===== config.mk =====
export PLATFORM = ihp-sg13g2
export DESIGN_NAME = seq_det_scheduler_flat
export DESIGN_NICKNAME = d
export VERILOG_FILES = /design/src/rtl/seq_det_scheduler_if.sv /design/src/rtl/seq_det_scheduler.sv /design/src/flat_wrapper.sv
export SDC_FILE = /design/constraint.sdc
export NUM_CORES = 1
export LEC_CHECK = 0
export ABC_AREA = 1
export BUFFER_PORTS_ARGS = -buffer_cell sg13g2_buf_2
export CORE_ASPECT_RATIO = 1.5
export CORE_MARGIN = 30
export CORE_UTILIZATION = 45
export CTS_CLUSTER_SIZE = 6
export DETAILED_ROUTE_END_ITERATION = 7
export PLACE_DENSITY = 0.79
export SLEW_MARGIN = 20
export SYNTH_ARGS = -nofsm -noshare
export SYNTH_HDL_FRONTEND = slang
export SYNTH_SLANG_ARGS = --single-unit

===== constraint.sdc =====
create_clock -name clk -period 1.4 [get_ports clk]
set_input_delay 0.21 -clock clk [delete_from_list [all_inputs] [get_ports clk]]
set_output_delay 0.21 -clock clk [all_outputs]
set_load 0.005 [all_outputs]

===== src/rtl/seq_det_scheduler_if.sv =====
// rtl/seq_det_scheduler_if.sv - requester-side job/result bundle for seq_det_scheduler
// done_first exists only when SEQ_DET_SCHED_FIRSTHIT_EN is defined.
interface seq_det_scheduler_if #(
  parameter int NREQ   = 4,
  parameter int WORD_W = 16,
  parameter int CNT_W  = 5
);
  localparam int IDW = $clog2(NREQ);

  logic [NREQ-1:0]        req;
  logic [NREQ*WORD_W-1:0] req_word;
  logic [NREQ-1:0]        gnt;
  logic                   done;
  logic [IDW-1:0]         done_id;
  logic [CNT_W-1:0]       done_count;

`ifdef SEQ_DET_SCHED_FIRSTHIT_EN
  logic [$clog2(WORD_W):0] done_first;

  modport master (output req, req_word, input gnt, done, done_id, done_count, done_first);
  modport slave  (input req, req_word, output gnt, done, done_id, done_count, done_first);
`else
  modport master (output req, req_word, input gnt, done, done_id, done_count);
  modport slave  (input req, req_word, output gnt, done, done_id, done_count);
`endif
endinterface


===== src/rtl/seq_det_scheduler.sv =====
// rtl/seq_det_scheduler.sv - round-robin job scheduler sharing one serial Moore sequence detector
// Optional first-hit index on done_first: define SEQ_DET_SCHED_FIRSTHIT_EN.
module seq_det_scheduler #(
  parameter int NREQ    = 4,
  parameter int WORD_W  = 16,
  parameter int CNT_W   = 5,
  parameter int DET_LAT = 1
) (
  input  logic               clk,
  input  logic               rst_n,
  seq_det_scheduler_if.slave rq,
  output logic               det_rst_n,
  output logic               det_x,
  input  logic               det_y
);
  localparam int IDW = $clog2(NREQ);
  localparam int IW1 = IDW + 1;
  localparam int STW = $clog2(WORD_W + DET_LAT + 1);
  localparam int FW  = $clog2(WORD_W) + 1;
  localparam logic [STW-1:0] SHIFT_LAST = STW'(WORD_W - 1);
  localparam logic [STW-1:0] STEP_LAST  = STW'(WORD_W + DET_LAT - 1);
  localparam logic [STW-1:0] LAT        = STW'(DET_LAT);

  typedef enum logic [2:0] {IDLE, FLUSH, SHIFT, DRAIN, REPORT} state_t;

  state_t            state_q, state_d;
  logic              armed_q, armed_d;
  logic [IDW-1:0]    ptr_q, ptr_d;
  logic [IDW-1:0]    id_q, id_d;
  logic [IDW-1:0]    res_id_q, res_id_d;
  logic [WORD_W-1:0] word_q, word_d;
  logic [STW-1:0]    step_q, step_d;
  logic [CNT_W-1:0]  cnt_q, cnt_d;
  logic [CNT_W-1:0]  res_cnt_q, res_cnt_d;
  logic [CNT_W-1:0]  cnt_next;
  logic              sample;
  logic              found;
  logic [IDW-1:0]    pick;
  logic [IW1-1:0]    cand;
  logic [IDW-1:0]    cand_idx;
`ifdef SEQ_DET_SCHED_FIRSTHIT_EN
  logic [FW-1:0]     first_q, first_d;
  logic [FW-1:0]     res_first_q, res_first_d;
  logic [FW-1:0]     first_next;
`endif

  // First requester at or after the rotating pointer, wrapping.
  always_comb begin
    found    = 1'b0;
    pick     = ptr_q;
    cand     = '0;
    cand_idx = '0;
    for (int j = 0; j < NREQ; j++) begin
      cand = {1'b0, ptr_q} + IW1'(j);
      if (cand >= IW1'(NREQ)) cand = cand - IW1'(NREQ);
      cand_idx = cand[IDW-1:0];
      if (!found && rq.req[cand_idx]) begin
        found = 1'b1;
        pick  = cand_idx;
      end
    end
  end

  // det_y for shifted bit k arrives DET_LAT cycles later, so sampling starts at step DET_LAT.
  always_comb begin
    sample   = det_y && (state_q == SHIFT || state_q == DRAIN) && (step_q >= LAT);
    cnt_next = (sample && cnt_q != '1) ? cnt_q + 1'b1 : cnt_q;
`ifdef SEQ_DET_SCHED_FIRSTHIT_EN
    first_next = (sample && first_q == FW'(WORD_W)) ? FW'(step_q - LAT) : first_q;
`endif
  end

  always_comb begin
    state_d   = state_q;
    armed_d   = 1'b1;
    ptr_d     = ptr_q;
    id_d      = id_q;
    word_d    = word_q;
    step_d    = step_q;
    cnt_d     = cnt_q;
    res_id_d  = res_id_q;
    res_cnt_d = res_cnt_q;
`ifdef SEQ_DET_SCHED_FIRSTHIT_EN
    first_d     = first_q;
    res_first_d = res_first_q;
`endif
    rq.gnt    = '0;
    rq.done   = 1'b0;
    det_rst_n = armed_q;
    det_x     = 1'b0;
    case (state_q)
      IDLE: begin
        // armed_q keeps gnt quiet while rst_n is low even though the state reads IDLE.
        if (armed_q && found) begin
          rq.gnt[pick] = 1'b1;
          id_d         = pick;
          word_d       = rq.req_word[pick*WORD_W +: WORD_W];
          ptr_d        = (pick == IDW'(NREQ - 1)) ? '0 : pick + 1'b1;
          state_d      = FLUSH;
        end
      end
      FLUSH: begin
        det_rst_n = 1'b0;
        cnt_d     = '0;
        step_d    = '0;
`ifdef SEQ_DET_SCHED_FIRSTHIT_EN
        first_d   = FW'(WORD_W);
`endif
        state_d   = SHIFT;
      end
      SHIFT: begin
        det_x  = word_q[WORD_W-1];
        word_d = word_q << 1;
        cnt_d  = cnt_next;
        step_d = step_q + 1'b1;
`ifdef SEQ_DET_SCHED_FIRSTHIT_EN
        first_d = first_next;
`endif
        if (step_q == SHIFT_LAST) state_d = DRAIN;
      end
      DRAIN: begin
        cnt_d  = cnt_next;
        step_d = step_q + 1'b1;
`ifdef SEQ_DET_SCHED_FIRSTHIT_EN
        first_d = first_next;
`endif
        if (step_q == STEP_LAST) begin
          res_cnt_d = cnt_next;
          res_id_d  = id_q;
`ifdef SEQ_DET_SCHED_FIRSTHIT_EN
          res_first_d = first_next;
`endif
          state_d   = REPORT;
        end
      end
      REPORT: begin
        rq.done = 1'b1;
        state_d = IDLE;
      end
      default: state_d = IDLE;
    endcase
  end

  always_ff @(posedge clk or negedge rst_n) begin
    if (!rst_n) begin
      state_q     <= IDLE;
      armed_q     <= 1'b0;
      ptr_q       <= '0;
      id_q        <= '0;
      res_id_q    <= '0;
      word_q      <= '0;
      step_q      <= '0;
      cnt_q       <= '0;
      res_cnt_q   <= '0;
`ifdef SEQ_DET_SCHED_FIRSTHIT_EN
      first_q     <= '0;
      res_first_q <= '0;
`endif
    end else begin
      state_q     <= state_d;
      armed_q     <= armed_d;
      ptr_q       <= ptr_d;
      id_q        <= id_d;
      res_id_q    <= res_id_d;
      word_q      <= word_d;
      step_q      <= step_d;
      cnt_q       <= cnt_d;
      res_cnt_q   <= res_cnt_d;
`ifdef SEQ_DET_SCHED_FIRSTHIT_EN
      first_q     <= first_d;
      res_first_q <= res_first_d;
`endif
    end
  end

  assign rq.done_id    = res_id_q;
  assign rq.done_count = res_cnt_q;
`ifdef SEQ_DET_SCHED_FIRSTHIT_EN
  assign rq.done_first = res_first_q;
`endif
endmodule

===== src/flat_wrapper.sv =====
// flat-port wrapper written by rule: the top's interface ports become plain ports
module seq_det_scheduler_flat 
#(
  parameter int NREQ    = 4,
  parameter int WORD_W  = 16,
  parameter int CNT_W   = 5,
  parameter int DET_LAT = 1
)
  (clk, rst_n, det_rst_n, det_x, det_y, rq_req, rq_req_word, rq_gnt, rq_done, rq_done_id, rq_done_count);
  seq_det_scheduler_if #(.NREQ(NREQ), .WORD_W(WORD_W), .CNT_W(CNT_W)) rq_i ();
  input  logic clk;
  input  logic rst_n;
  output logic det_rst_n;
  output logic det_x;
  input  logic det_y;
  input wire logic [$bits(rq_i.req)-1:0] rq_req;
  input wire logic [$bits(rq_i.req_word)-1:0] rq_req_word;
  output wire logic [$bits(rq_i.gnt)-1:0] rq_gnt;
  output wire logic [$bits(rq_i.done)-1:0] rq_done;
  output wire logic [$bits(rq_i.done_id)-1:0] rq_done_id;
  output wire logic [$bits(rq_i.done_count)-1:0] rq_done_count;
  assign rq_i.req = rq_req;
  assign rq_i.req_word = rq_req_word;
  assign rq_gnt = rq_i.gnt;
  assign rq_done = rq_i.done;
  assign rq_done_id = rq_i.done_id;
  assign rq_done_count = rq_i.done_count;
  seq_det_scheduler #(.NREQ(NREQ), .WORD_W(WORD_W), .CNT_W(CNT_W), .DET_LAT(DET_LAT)) u_core (.clk(clk), .rst_n(rst_n), .rq(rq_i), .det_rst_n(det_rst_n), .det_x(det_x), .det_y(det_y));
endmodule

===== ihp-sg13g2_excerpts/config.mk =====
# From ihp-sg13g2/config.mk (excerpt)
# A value set with ?= is a default, which the design's own settings replace.
export DONT_USE_CELLS += \
sg13g2_lgcp_1 \
sg13g2_sighold \
sg13g2_slgcp_1 \
sg13g2_dfrbp_2
export IO_PLACER_V ?= Metal2
export IO_PLACER_H ?= Metal3
export CORE_MARGIN ?= 17.5
export PLACE_DENSITY ?= 0.65
export MIN_ROUTING_LAYER    ?= Metal2
export MAX_ROUTING_LAYER    ?= Metal5

===== ihp-sg13g2_excerpts/tech.lef =====
# From ihp-sg13g2/lef/sg13g2_tech.lef (excerpt)
LAYER Metal1
  TYPE ROUTING ;
  DIRECTION HORIZONTAL ;
  PITCH 0.42 ;
  WIDTH 0.16 ;
END Metal1
LAYER Metal2
  TYPE ROUTING ;
  DIRECTION VERTICAL ;
  PITCH 0.48 ;
  WIDTH 0.20 ;
END Metal2
LAYER Metal3
  TYPE ROUTING ;
  DIRECTION HORIZONTAL ;
  PITCH 0.42 ;
  WIDTH 0.20 ;
END Metal3
LAYER Metal4
  TYPE ROUTING ;
  DIRECTION VERTICAL ;
  PITCH 0.48 ;
  WIDTH 0.20 ;
END Metal4
LAYER Metal5
  TYPE ROUTING ;
  DIRECTION HORIZONTAL ;
  PITCH 0.42 ;
  WIDTH 0.20 ;
END Metal5
# From ihp-sg13g2/lef/sg13g2_stdcell.lef (excerpt)
SITE CoreSite
  CLASS CORE ;
  SIZE 0.48 BY 3.78 ;
END CoreSite

===== ihp-sg13g2_excerpts/setRC.tcl =====
# From ihp-sg13g2/setRC.tcl (excerpt)
# Resistance in kohm and capacitance in pF, per um of wire. Final timing uses extracted values instead.
set_layer_rc -layer Metal2 -resistance 2.53519E-03 -capacitance 1.69121E-04
set_layer_rc -layer Metal3 -resistance 1.54329E-03 -capacitance 1.82832E-04
set_layer_rc -layer Metal4 -resistance 6.31424E-04 -capacitance 1.66454E-04
set_layer_rc -layer Metal5 -resistance 6.84051E-04 -capacitance 8.57431E-05
set_wire_rc -signal -resistance 2.07259E-03 -capacitance 1.73072E-04
set_wire_rc -clock -resistance 2.48603E-03 -capacitance 1.44812E-04

===== ihp-sg13g2_excerpts/cells.lib =====
/* Parts of the Liberty data used for synthesis and timing (excerpt, values as in the source). It
   holds, for a selection of cell families, the type with the most instances after synthesis of the
   first run. Some cells of the worst setup path after synthesis of the first run are included. Some
   of that path's arcs have their delay table, with only the index points near the path's slews and
   loads. Other cells, attributes and tables are omitted. */
/* ihp-sg13g2/lib/sg13g2_stdcell_typ_1p20V_25C.lib */
library (sg13g2_stdcell_typ_1p20V_25C) {
  delay_model : table_lookup;
  capacitive_load_unit (1,pf);
  leakage_power_unit : "1pW";
  time_unit : "1ns";
  voltage_unit : "1V";
  nom_temperature : 25;
  nom_voltage : 1.2;
  operating_conditions (sg13g2_stdcell_typ_1p20V_25C) {
    process : 1;
    temperature : 25;
    voltage : 1.2;
  }
  lu_table_template (TIMING_DELAY_7x7ds1) {
    variable_1 : input_net_transition;
    variable_2 : total_output_net_capacitance;
  }
  cell (sg13g2_a21oi_1) {
    area : 9.072;
    cell_leakage_power : 114.477;
    pin (Y) {
      direction : "output";
      function : "!((A1*A2)+B1)";
    }
    pin (A1) {
      direction : "input";
      capacitance : 0.00301392;
      rise_capacitance : 0.00298592;
      fall_capacitance : 0.00304192;
    }
    pin (A2) {
      direction : "input";
      capacitance : 0.00304949;
      rise_capacitance : 0.00309582;
      fall_capacitance : 0.00300316;
    }
    pin (B1) {
      direction : "input";
      capacitance : 0.00287829;
      rise_capacitance : 0.0029488;
      fall_capacitance : 0.00280779;
    }
  }
  cell (sg13g2_buf_8) {
    area : 23.5872;
    pin (X) {
      direction : "output";
      function : "A";
      timing () {
        related_pin : "A";
        timing_sense : positive_unate;
        timing_type : combinational;
        cell_rise (TIMING_DELAY_7x7ds1) {
          index_1 ("0.0186, 0.0966");
          index_2 ("0.001, 0.1872");
          values ( \
            "0.0558704, 0.128711", \
            "0.0936785, 0.167695" \
          );
        }
      }
    }
    pin (A) {
      direction : "input";
      capacitance : 0.00856578;
      rise_capacitance : 0.00870885;
      fall_capacitance : 0.00842272;
    }
  }
  cell (sg13g2_dfrbpq_1) {
    area : 48.9888;
    cell_leakage_power : 510.516;
    pin (Q) {
      direction : "output";
      function : "IQ";
      timing () {
        related_pin : "CLK";
        timing_sense : non_unate;
        timing_type : rising_edge;
        cell_rise (TIMING_DELAY_7x7ds1) {
          index_1 ("0.0186, 0.0966");
          index_2 ("0.001, 0.0234");
          values ( \
            "0.156312, 0.221556", \
            "0.193883, 0.259702" \
          );
        }
      }
    }
    pin (CLK) {
      direction : "input";
      capacitance : 0.00276968;
      rise_capacitance : 0.00296935;
      fall_capacitance : 0.00253673;
    }
    pin (D) {
      direction : "input";
      capacitance : 0.00141962;
      rise_capacitance : 0.00140953;
      fall_capacitance : 0.00142972;
    }
    pin (RESET_B) {
      direction : "input";
      capacitance : 0.00508666;
      rise_capacitance : 0.00509659;
      fall_capacitance : 0.00507838;
    }
    ff (IQ,IQN) {
      clear : "RESET_B'";
      clocked_on : "CLK";
      next_state : "D";
    }
  }
  cell (sg13g2_inv_4) {
    area : 10.8864;
    pin (Y) {
      direction : "output";
      function : "!(A)";
      timing () {
        related_pin : "A";
        timing_sense : negative_unate;
        timing_type : combinational;
        cell_fall (TIMING_DELAY_7x7ds1) {
          index_1 ("0.0186, 0.0966");
          index_2 ("0.001, 0.0936");
          values ( \
            "0.0162646, 0.0721143", \
            "0.0319803, 0.117677" \
          );
        }
      }
    }
    pin (A) {
      direction : "input";
      capacitance : 0.0112211;
      rise_capacitance : 0.0114223;
      fall_capacitance : 0.0110198;
    }
  }
  cell (sg13g2_nand2_1) {
    area : 7.2576;
    cell_leakage_power : 81.2456;
    pin (Y) {
      direction : "output";
      function : "!(A*B)";
    }
    pin (A) {
      direction : "input";
      capacitance : 0.00288593;
      rise_capacitance : 0.00292764;
      fall_capacitance : 0.00284422;
    }
    pin (B) {
      direction : "input";
      capacitance : 0.00297812;
      rise_capacitance : 0.00309603;
      fall_capacitance : 0.0028602;
    }
  }
  cell (sg13g2_nand2b_1) {
    area : 9.072;
    pin (Y) {
      direction : "output";
      function : "!(!A_N*B)";
      timing () {
        related_pin : "B";
        timing_sense : negative_unate;
        timing_type : combinational;
        cell_rise (TIMING_DELAY_7x7ds1) {
          index_1 ("0.0186, 0.0966");
          index_2 ("0.001, 0.0234, 0.039");
          values ( \
            "0.0261567, 0.0904872, 0.133911", \
            "0.0523392, 0.133828, 0.178331" \
          );
        }
      }
    }
    pin (A_N) {
      direction : "input";
      capacitance : 0.00224218;
      rise_capacitance : 0.0022721;
      fall_capacitance : 0.00221226;
    }
    pin (B) {
      direction : "input";
      capacitance : 0.00302537;
      rise_capacitance : 0.00314371;
      fall_capacitance : 0.00290704;
    }
  }
  cell (sg13g2_nand3_1) {
    area : 9.072;
    pin (Y) {
      direction : "output";
      function : "!(A*B*C)";
      timing () {
        related_pin : "A";
        timing_sense : negative_unate;
        timing_type : combinational;
        cell_fall (TIMING_DELAY_7x7ds1) {
          index_1 ("0.0186, 0.0966");
          index_2 ("0.001, 0.0234");
          values ( \
            "0.0439296, 0.180243", \
            "0.0694206, 0.217081" \
          );
        }
      }
    }
    pin (A) {
      direction : "input";
      capacitance : 0.00287977;
      rise_capacitance : 0.00291574;
      fall_capacitance : 0.0028438;
    }
    pin (B) {
      direction : "input";
      capacitance : 0.00300949;
      rise_capacitance : 0.00311491;
      fall_capacitance : 0.00290407;
    }
    pin (C) {
      direction : "input";
      capacitance : 0.00297917;
      rise_capacitance : 0.00310025;
      fall_capacitance : 0.00285809;
    }
  }
  cell (sg13g2_nor2_2) {
    area : 10.8864;
    pin (Y) {
      direction : "output";
      function : "!(A+B)";
      timing () {
        related_pin : "A";
        timing_sense : negative_unate;
        timing_type : combinational;
        cell_fall (TIMING_DELAY_7x7ds1) {
          index_1 ("0.0966, 0.174, 0.3294");
          index_2 ("0.001, 0.0234");
          values ( \
            "0.0488899, 0.091966", \
            "0.0630889, 0.119788", \
            "0.0821447, 0.160538" \
          );
        }
      }
    }
    pin (A) {
      direction : "input";
      capacitance : 0.00580332;
      rise_capacitance : 0.0057576;
      fall_capacitance : 0.00584904;
    }
    pin (B) {
      direction : "input";
      capacitance : 0.00560432;
      rise_capacitance : 0.00575112;
      fall_capacitance : 0.00545751;
    }
  }
  cell (sg13g2_nor2b_1) {
    area : 9.072;
    cell_leakage_power : 130.258;
    pin (Y) {
      direction : "output";
      function : "!(A+!B_N)";
    }
    pin (A) {
      direction : "input";
      capacitance : 0.00292348;
      rise_capacitance : 0.00299738;
      fall_capacitance : 0.00284958;
    }
    pin (B_N) {
      direction : "input";
      capacitance : 0.00226593;
      rise_capacitance : 0.00229613;
      fall_capacitance : 0.00223574;
    }
  }
  cell (sg13g2_xnor2_1) {
    area : 14.5152;
    pin (Y) {
      direction : "output";
      function : "!(A^B)";
      timing () {
        related_pin : "B";
        timing_sense : non_unate;
        timing_type : combinational;
        cell_rise (TIMING_DELAY_7x7ds1) {
          index_1 ("0.0186, 0.0966, 0.174");
          index_2 ("0.001, 0.0234, 0.039");
          values ( \
            "0.04714, 0.18021, 0.270233", \
            "0.0754391, 0.216223, 0.306536", \
            "0.0931871, 0.250497, 0.341779" \
          );
        }
      }
    }
    pin (A) {
      direction : "input";
      capacitance : 0.00562179;
      rise_capacitance : 0.00565498;
      fall_capacitance : 0.0055886;
    }
    pin (B) {
      direction : "input";
      capacitance : 0.00508831;
      rise_capacitance : 0.00510961;
      fall_capacitance : 0.00506701;
    }
  }
}

[Cells and area after synthesis of the first run, for the excerpt's cell types]
Instances and area
  nand2_1: number 128, area of all instances 929.0 um2
  dfrbpq_1: number 41, area of all instances 2008.5 um2
  nor2b_1: number 35, area of all instances 317.5 um2
  a21oi_1: number 32, area of all instances 290.3 um2
  nand3_1: number 28, area of all instances 254.0 um2
  nand2b_1: number 11, area of all instances 99.8 um2
  xnor2_1: number 3, area of all instances 43.5 um2
  nor2_2: number 2, area of all instances 21.8 um2
  buf_8: number 1, area of all instances 23.6 um2
  inv_4: number 1, area of all instances 10.9 um2
  types not in the excerpt (17): number 114, area of all instances 919.9 um2
  total: number 396, area of all instances 4918.8 um2

[Slew, load and delay along the worst setup path after synthesis of the first run]
OpenSTA, ideal clock, no wires.
Launch
  kind: reg-to-reg
  clock arrival at the launching flip-flop: 0.0000 ns
Arcs
  dfrbpq_1: timing arc CLK to Q, transitions rise to rise, input slew 0.0000 ns, load capacitance 0.0087 pF, arc delay 0.1698 ns, output arrival 0.1698 ns
  buf_8: timing arc A to X, transitions rise to rise, input slew 0.0467 ns, load capacitance 0.0467 pF, arc delay 0.0875 ns, output arrival 0.2573 ns
  inv_4: timing arc A to Y, transitions rise to fall, input slew 0.0376 ns, load capacitance 0.0202 pF, arc delay 0.0332 ns, output arrival 0.2905 ns
  nand2_1: timing arc A to Y, transitions fall to rise, input slew 0.0247 ns, load capacitance 0.0058 pF, arc delay 0.0386 ns, output arrival 0.3291 ns
  nand3_1: timing arc A to Y, transitions rise to fall, input slew 0.0347 ns, load capacitance 0.0029 pF, arc delay 0.0607 ns, output arrival 0.3898 ns
  nand2_1: timing arc B to Y, transitions fall to rise, input slew 0.0552 ns, load capacitance 0.0120 pF, arc delay 0.0740 ns, output arrival 0.4638 ns
  nor2b_2: timing arc B_N to Y, transitions rise to rise, input slew 0.0675 ns, load capacitance 0.0088 pF, arc delay 0.1253 ns, output arrival 0.5890 ns
  nand3_1: timing arc A to Y, transitions rise to fall, input slew 0.0591 ns, load capacitance 0.0086 pF, arc delay 0.1052 ns, output arrival 0.6942 ns
  nand2_1: timing arc A to Y, transitions fall to rise, input slew 0.0991 ns, load capacitance 0.0102 pF, arc delay 0.0797 ns, output arrival 0.7739 ns
  xnor2_1: timing arc B to Y, transitions rise to rise, input slew 0.0652 ns, load capacitance 0.0206 pF, arc delay 0.1843 ns, output arrival 0.9582 ns
  nor2_2: timing arc A to Y, transitions rise to fall, input slew 0.1992 ns, load capacitance 0.0149 pF, arc delay 0.1036 ns, output arrival 1.0618 ns
  buf_4: timing arc A to X, transitions fall to fall, input slew 0.0694 ns, load capacitance 0.0296 pF, arc delay 0.1068 ns, output arrival 1.1686 ns
  nand2_1: timing arc A to Y, transitions fall to rise, input slew 0.0386 ns, load capacitance 0.0023 pF, arc delay 0.0321 ns, output arrival 1.2008 ns
  nor2b_1: timing arc B_N to Y, transitions rise to rise, input slew 0.0238 ns, load capacitance 0.0029 pF, arc delay 0.0854 ns, output arrival 1.2862 ns
  nand2_1: timing arc A to Y, transitions rise to fall, input slew 0.0478 ns, load capacitance 0.0029 pF, arc delay 0.0473 ns, output arrival 1.3335 ns
  nand2b_1: timing arc B to Y, transitions fall to rise, input slew 0.0348 ns, load capacitance 0.0029 pF, arc delay 0.0374 ns, output arrival 1.3709 ns
  nand2_1: timing arc A to Y, transitions rise to fall, input slew 0.0296 ns, load capacitance 0.0014 pF, arc delay 0.0352 ns, output arrival 1.4061 ns
End of the path
  arrival: 1.4061 ns
  required time: 1.2810 ns
  setup slack: -0.1251 ns

==> results of run 1 <==
[cell type report]
type	count	area share (%)
clock buffer	9	1.808
clock inverter	7	0.5274
inverter	32	2.737
multi-input combinational	308	39.68
sequential	41	27.85
tie	1	0.1005
timing repair buffer	178	27.30
[worst max-delay path, stage by stage (launching register included)]
cell      delay (ps)
dfrbpq_2         210
buf_8             90
inv_8             30
nand2_2           30
nand3_1          100
nand2_2           70
nor2b_2          140
nand3_1          180
buf_1            130
nand3_1           50
nand2_2          100
nor2_2            90
buf_1             80
nand2_2           60
inv_2             50
buf_8             70
[cell families (layout without fill, tap and decap cells)]
group,Yosys count,count (layout),share of synthesized area (%)
flops,41,41,40.83
compound gates,58,58,11.21
xor+xnor,5,5,1.475
mux,1,1,0.3689
buf+inv,46,226,6.345
other cells,1,1,0.1475
simple gates,244,244,39.62
[path summary, 6_finish.rpt]
check | end | slack (ps)
min reg2reg | u_core.rq.done_count[0] | 290
max reg2reg | u_core.word_q[6] | -500
min | u_core.word_q[6] | 160
max in group asynchronous | u_core.word_q[11] | 820
min in group clk | u_core.word_q[14] | 260
max | rq_gnt[1] | -530
[placed cells by master, fill, tap and decap left out, drive strengths merged]
| cell type | count |
|---|---|
| buf | 187 |
| nor2b | 36 |
| a21oi | 32 |
| xor2 | 2 |
| a21o | 5 |
| a22oi | 1 |
| o21ai | 19 |
| nor2 | 30 |
| nand2 | 131 |
| xnor2 | 3 |
| nand3 | 28 |
| tiehi | 1 |
| nor3 | 5 |
| a221oi | 1 |
| nand2b | 11 |
| mux2 | 1 |
| dfrbpq | 41 |
| nor4 | 1 |
| inv | 39 |
| nand4 | 2 |
[cells in the mapped netlist, drive strengths merged]
| cell type | count |
|---|---|
| nand4 | 2 |
| nor4 | 1 |
| a21o | 5 |
| xnor2 | 3 |
| inv | 32 |
| nand3 | 28 |
| a21oi | 32 |
| xor2 | 2 |
| nor2 | 30 |
| a22oi | 1 |
| nor2b | 36 |
| o21ai | 19 |
| tiehi | 1 |
| buf | 14 |
| dfrbpq | 41 |
| mux2 | 1 |
| nand2 | 131 |
| nor3 | 5 |
| nand2b | 11 |
| a221oi | 1 |
[registers in the layout, summed over array words and instances, names as in the netlist]
name / count
u_core.rq.done_id: 2
u_core.state_q: 3
u_core.ptr_q: 2
u_core.armed_q: 1
u_core.word_q: 16
u_core.rq.done_count: 5
u_core.cnt_q: 5
u_core.id_q: 2
u_core.step_q: 5
[metrics by stage]
step / setup TNS, ps / std cells
floorplan: -1567 / 396
global placement: -6952 / 537
detailed placement: -8563 / 537
CTS: -7245 / 570
global route: -16600 / 576
finish: -12400 / 576
[layer usage]
layer | vias up | GRT usage [%]
Metal1 | 1649 | -
Metal2 | 1458 | 18.18
Metal3 | 146 | 9.602
Metal4 | 0 | 0
Metal5 | - | 0
[what timing repair did]
action | in CTS | in global routing
endpoints found under the setup margin | 33 | 37
setup buffers | 21 | 12
gates cloned | 0 | 0
pin swaps | 21 | 36
resized for setup | 55 | 64
hold buffers | 0 | 0
==> key figures, run 1 <==
Run status
  • Status: complete, but fails checks
  • Failing checks: negative setup slack

Job
  • Max-Cap Viols: 0

Global routing
  • Global route overflow: 0
  • Number of global-route vias before repair: 3109
  • Initial antenna violation count: 0
  • First-pass GRT wire length: 20690 um
  • GRT Overall Usage: 6.704%
  • Largest net degree at the start of global routing: 9

Detailed routing
  • DRC: 0
  • Antenna viol nets, final: 0
  • Uppermost layer routed: Metal4
  • Vias per cell: 5.648
  • Final wirelength: 14180 um
  • Wire per inst: 24.61 um
  • Metal4 wire length: 1031 um
  • First DRT Iteration DRCs: 267
  • Metal3 wire len: 5573 um
  • Metal2 Routed Length: 7571 um
  • Via count: 3253
  • Number of detailed-route iterations in the first pass: 4

Clock network
  • CTS Sinks: 41
  • H-tree depth: 3
  • Worst-path clk slew: 50 ps
  • Clock buffer depth: 2
  • Clock root buffer: buf_4
  • CTS tree: done
  • Worst-Skew Late Latency: 240 ps
  • Inserted Clock Buffers: 9

Place
  • Placed Area: 6256 um2
  • Dpl ws: -348.5 ps
  • Hpwl dp: 10780 um
  • RD Place Congestion: 0.5742
  • I/O Buffers: 84

Worst setup path
  • Worst EP arrival: 1720 ps
  • Crit path kind: reg2out
  • Setup crit start: u_core.ptr_q[0]
  • Reg2reg path depth: 19
  • Worst r2r src: u_core.ptr_q[0]
  • Max FO, Critical Path: 7
  • Startpoint types: flip-flop
  • Critical Path RT: 1190 ps
  • Setup crit end kind: output port

Timing
  • Setup ws final: -530.8 ps
  • Final min period: 1931 ps
  • Slew Viols, Final: 0
  • Fmax: 517.9 MHz
  • Slew HR: 89.20%
  • RSZ-0062 raised after global routing: true
  • Worst hold slack: 157.1 ps
  • Pins over their fanout limit: 0
  • Final Hold Viols: 0
  • Slew @ Worst Pin: 270.9 ps
  • Final worst-path cycle share: 137.9%
  • Setup violators final: 34
  • Skew final: 8.598 ps

Die
  • Die width: 145.4 um
  • Tap cells: 0
  • Initial Util: 46.41%
  • Boundary Pins: 85
  • Floorplan row count: 33
  • Die ar.: 27340 um2
  • Core Footprint: 10600 um2
  • Die height: 188.0 um

Final layout
  • Area Overhead vs Synth: 46.88%
  • Ant. Diodes: 0
  • Post-Route Utilization: 68.17%
  • Storage cell area: 2012 um2
  • Layout net count: 642
  • Design area: 7225 um2
  • Multi-input combinational cell area: 2867 um2
  • Layout cell share with drive strength beyond 1: 37.85%
  • Filler Cells Inserted: 502

Yosys
  • FF+latch count, synth: 41
  • Post-synthesis cell type count: 27
  • Post-synthesis average cell area: 12.42 um2
  • Mapped Area: 4919 um2
  • Area leader, netlist: dfrbpq_1
  • Share of the synthesized area in the top cell type: 40.83%
  • Area contributors post-synth: dfrbpq_1 (41%), nand2_1 (19%), nor2b_1 (6.5%), a21oi_1 (5.9%), nand3_1 (5.2%)
  • Register area share after synthesis: 40.83%
  • Ys Warns: 1
  • Post-Syn Nets: 467
  • Synthesized netlist cell count: 396

Min path
  • Min-delay worst type: in2async
Power of run 1 is not shown: default switching activity piles up to over one toggle a cycle in this logic, so the estimate is an artifact.
==> run 2: changes to the inputs <==
--- a/config.mk
+++ b/config.mk
@@ -13,6 +13,7 @@
 export CTS_CLUSTER_SIZE = 6
 export DETAILED_ROUTE_END_ITERATION = 7
 export PLACE_DENSITY = 0.79
+export SETUP_SLACK_MARGIN = 0.05
 export SLEW_MARGIN = 20
 export SYNTH_ARGS = -nofsm -noshare
 export SYNTH_HDL_FRONTEND = slang
==> key figures, run 2 (synthesized netlist as in run 1, its figures left out) <==
Timing
  • Final min period: 1893 ps
  • Fmax: 528.4 MHz
  • Skew final: 8.507 ps
  • Setup TNS Final: -11560 ps
  • Slew @ Worst Pin: 357.3 ps
  • RSZ-0062 raised after global routing: true
  • Final worst-path cycle share: 135.2%
  • Setup violators final: 33
  • Slew Viols, Final: 0
  • Final Hold Viols: 0
  • Slew HR: 85.75%
  • Setup ws final: -492.6 ps
  • Pins over their fanout limit: 0

Clock network
  • H-tree depth: 3
  • Inserted Clock Buffers: 9
  • Clock root buffer: buf_4
  • Clock buffer depth: 2
  • Worst-path clk slew: 50 ps
  • Worst-Skew Late Latency: 230 ps
  • CTS tree: done
  • CTS Sinks: 41
  • Hold-fix buffers at CTS: 0

Worst setup path
  • Setup crit end kind: output port
  • Max FO, Critical Path: 5
  • Worst EP arrival: 1680 ps
  • Critical Path RT: 1190 ps
  • Startpoint types: flip-flop
  • Crit path kind: reg2out
  • R2R Setup Slk: -430 ps

Final layout
  • Final Instance Count excl. Fillers: 576
  • Reg with most FFs: u_core.word_q
  • Area Overhead vs Synth: 39.43%
  • Ant. Diodes: 0
  • Design area: 6858 um2
  • Commonest cells after routing, fill and taps aside: nand2_1 (117), buf_2 (105), buf_1 (52)
  • Layout cell share with drive strength beyond 1: 30.38%
  • Layout net count: 642
  • Commonest non-fill, non-tap cell in the layout: nand2_1
  • Max reg flops: 16

Die
  • Floorplan row count: 33
  • Tap cells: 0
  • Die width: 145.4 um
  • Die height: 188.0 um
  • Die ar.: 27340 um2
  • Core Footprint: 10600 um2
  • Boundary Pins: 85
  • Initial Util: 46.41%

Global routing
  • Number of global-route vias before repair: 3036
  • GRT Overall Usage: 6.561%
  • Global route overflow: 0
  • First-pass GRT wire length: 20360 um
  • Largest net degree at the start of global routing: 9
  • Initial antenna violation count: 0

Detailed routing
  • Antenna viol nets, final: 0
  • Via count: 3196
  • Final wirelength: 13620 um
  • First DRT Iteration DRCs: 154
  • Vias per cell: 5.549
  • Wire per inst: 23.65 um
  • DRC: 0
  • Number of detailed-route iterations in the first pass: 4

Job
  • Max-Cap Viols: 0

Run status
  • Failing checks: negative setup slack
  • Status: complete, but fails checks

Place
  • Placed cells: 540
  • Hpwl dp: 10770 um
  • RD Place Congestion: 0.5684
  • Placed Area: 6236 um2
  • Dpl ws: -359.8 ps
  • I/O Buffers: 84

Min path
  • Min-delay worst type: in2async
==> run 2: path summary, 6_finish.rpt <==
check                                           to                    start  cells past startpoint
max                                      rq_gnt[3]          u_core.ptr_q[0]                     12
min                               u_core.word_q[6]                    rst_n                      1
min reg2reg                u_core.rq.done_count[1]  u_core.rq.done_count[1]                      2
max reg2reg                       u_core.word_q[8]          u_core.ptr_q[0]                     17
min in group clk                  u_core.word_q[6]          rq_req_word[22]                      5
max in group asynchronous          u_core.ptr_q[0]                    rst_n                      3
==> run 2: per-stage QoR <==
| step | utilization [%] | hold WS [ps] |
|---|---|---|
| after global placement | 58.84 | 275.0 |
| after CTS | 63.12 | 190.4 |
| after global routing | 64.71 | 177.7 |
| after floorplan | - | 264.4 |
| after detailed placement | 58.84 | 281.0 |
| final | 64.71 | 203.9 |
==> run 2: what timing repair did <==
action / in CTS / in global routing
endpoints found under the setup margin: 33 / 38
resized for setup: 29 / 27
pin swaps: 12 / 13
setup buffers: 18 / 9
==> run 2: area by class of cell <==
| type | instances | area (um2) |
|---|---|---|
| clock buffer | 9 | 130.6 |
| clock inverter | 7 | 38.10 |
| fill | 559 | 3739 |
| inverter | 32 | 186.9 |
| multi-input combinational | 308 | 2689 |
| sequential | 41 | 2014 |
| tie | 1 | 7.258 |
| timing repair buffer | 178 | 1793 |
==> run 2: routing by layer <==
| layer | track usage, % | vias to the layer above | wire length (um) |
|---|---|---|---|
| Metal1 | - | 1655 | - |
| Metal2 | 17.76 | 1418 | 7236 |
| Metal3 | 9.425 | 119 | 5539 |
| Metal4 | 0 | 4 | 793 |
| Metal5 | 0 | - | 52 |
==> run 2: worst max-delay path: stages (launching register included) <==
cell      delay, ps
dfrbpq_2        200
buf_8            80
xnor2_1         170
nand2_1          80
nand2_2          70
nor2b_2          70
nand3_1         150
nand2_2          90
xnor2_1         180
nand2_2         120
buf_8           100
nor2_2           60
buf_2            90
Power of run 2 is left out for the same reason.
==> run 3: changes to the inputs <==
--- a/config.mk
+++ b/config.mk
@@ -9,10 +9,10 @@
 export BUFFER_PORTS_ARGS = -buffer_cell sg13g2_buf_2
 export CORE_ASPECT_RATIO = 1.5
 export CORE_MARGIN = 30
-export CORE_UTILIZATION = 45
+export CORE_UTILIZATION = 30
 export CTS_CLUSTER_SIZE = 6
 export DETAILED_ROUTE_END_ITERATION = 7
-export PLACE_DENSITY = 0.79
+export PLACE_DENSITY = 0.58
 export SETUP_SLACK_MARGIN = 0.05
 export SLEW_MARGIN = 20
 export SYNTH_ARGS = -nofsm -noshare
==> key figures, run 3 (synthesized netlist as in run 1, its figures left out) <==
Place
  • Hpwl dp: 11020 um
  • RD Place Congestion: 0.5821
  • I/O Buffers: 84

Job
  • Max-Cap Viols: 0

Final layout
  • Max reg flops: 16
  • Commonest cells after routing, fill and taps aside: buf_2 (97), nand2_1 (95), buf_1 (61)
  • Filler Cells Inserted: 1058
  • Area Overhead vs Synth: 43.78%
  • Layout net count: 641
  • Commonest non-fill, non-tap cell in the layout: buf_2
  • Ant. Diodes: 0
  • Layout cell share with drive strength beyond 1: 34.43%
  • Reg with most FFs: u_core.word_q

Detailed routing
  • First DRT Iteration DRCs: 117
  • DRC: 0
  • Wire per inst: 23.43 um
  • Final wirelength: 13470 um
  • Antenna viol nets, final: 0
  • Vias per cell: 5.202
  • Number of detailed-route iterations in the first pass: 4
  • Via count: 2991

Global routing
  • Grt Metal2 use: 11.54%
  • Number of global-route vias before repair: 3096
  • GR Util Metal4: 0%
  • Initial antenna violation count: 0
  • First-pass GRT wire length: 20190 um
  • GRT Overall Usage: 5.114%
  • Largest net degree at the start of global routing: 9
  • Global route overflow: 0
  • Top Usage Layer GRT: Metal2
  • GR Util Metal3: 9.100%

Run status
  • Failing checks: negative setup slack
  • Status: complete, but fails checks

Die
  • Boundary Pins: 85
  • Initial Util: 30.47%
  • Tap cells: 0
  • Die ar.: 35680 um2
  • Die height: 216.8 um
  • Floorplan row count: 41
  • Core Footprint: 16140 um2
  • Die width: 164.6 um

Timing
  • Slew Viols, Final: 0
  • Final Hold Viols: 0
  • Skew final: 3.177 ps
  • Fmax: 572.7 MHz
  • Setup ws final: -346.2 ps
  • Slew @ Worst Pin: 249.5 ps
  • Slew HR: 90.05%
  • Final min period: 1746 ps
  • Pins over their fanout limit: 0
  • RSZ-0062 raised after global routing: true
  • Setup TNS Final: -7331 ps
  • Final worst-path cycle share: 124.7%
  • Setup violators final: 31

Clock network
  • Inserted Clock Buffers: 9
  • Hold-fix buffers at CTS: 0
  • CTS tree: done
  • CTS Sinks: 41
  • Worst-path clk slew: 30 ps
  • Clock root buffer: buf_8
  • Clock buffer depth: 2
  • H-tree depth: 3
  • Worst-Skew Late Latency: 170 ps

Min path
  • Min-delay worst type: reg2reg
  • Min-Delay Path Depth: 2

Worst setup path
  • Worst EP arrival: 1810 ps
  • Setup crit end kind: flip-flop
  • Max FO, Critical Path: 8
  • Startpoint types: flip-flop
  • Reg2reg path depth: 19
  • Critical Path RT: 1460 ps
  • Crit path kind: reg2reg
## run 3: cell types whose count changed in the layout (fill, tap and decap cells not counted), moves of 7 or more
| cell | previous run | this run |
|---|---|---|
| a21oi_1 | 30 | 23 |
| buf_2 | 105 | 97 |
| nand2_2 | 14 | 36 |
| a21oi_2 | 2 | 9 |
| buf_1 | 52 | 61 |
| buf_4 | 15 | 0 |
| nand2_1 | 117 | 95 |
| buf_8 | 14 | 27 |
## run 3: cell type report
class,count,area [um2],area share (%)
inverter,32,188.7,2.668
timing repair buffer,177,1793,25.35
tie,1,7.258,0.1026
multi-input combinational,308,2821,39.89
sequential,41,2012,28.45
clock inverter,7,38.10,0.5387
clock buffer,9,212.3,3.002
## run 3: final timing paths
| kind | startpoint | end | slack (ps) |
|---|---|---|---|
| worst max register to register | u_core.ptr_q[0] | u_core.word_q[1] | -350 |
| worst max-delay path | u_core.ptr_q[0] | u_core.word_q[1] | -350 |
| worst min-delay path | u_core.step_q[2] | u_core.step_q[2] | 280 |
| min in group asynchronous | rst_n | u_core.state_q[2] | 290 |
| worst min register to register | u_core.step_q[2] | u_core.step_q[2] | 280 |
| max in group asynchronous | rst_n | u_core.word_q[12] | 790 |
## run 3: what timing repair did
action	4_1_cts	5_1_grt
setup buffers	20	15
pin swaps	17	11
setup endpoints to repair	33	38
gates resized for setup	62	33
## run 3: per-layer routing
layer	wire (um)	vias up
Metal1	-	1646
Metal2	6890	1315
Metal3	6462	30
Metal4	121	0
Metal5	0	-
## run 3: critical path, stage by stage, from the launching register on
cell and delay (ps):
dfrbpq_2 220, buf_2 100, xor2_1 110, nand2_1 50, nand2_2 70, nor2b_2 70
nand3_1 110, buf_1 100, nand3_1 50, nand2_2 120, buf_1 100, buf_2 80
buf_8 80, buf_1 70, nand3_1 40, nand2_1 70, nor2b_1 70, nand2_1 50
nand2b_1 40, nand2_1 40
## run 3: through the flow
stage	setup WS (ps)	utilization [%]	cell area, um2	hold WS (ps)	std cells
4_1_cts	-318.3	42.37	6840	281.0	563
2_1_floorplan	-106.0	-	4991	264.4	396
6_report	-346.2	43.81	7073	283.4	575
3_3_place_gp	-301.1	37.93	6124	276.9	527
3_5_place_dp	-356.3	37.93	6124	276.0	527
5_1_grt	-489.8	43.81	7073	283.8	575
Power of run 3 is left out for the same reason.
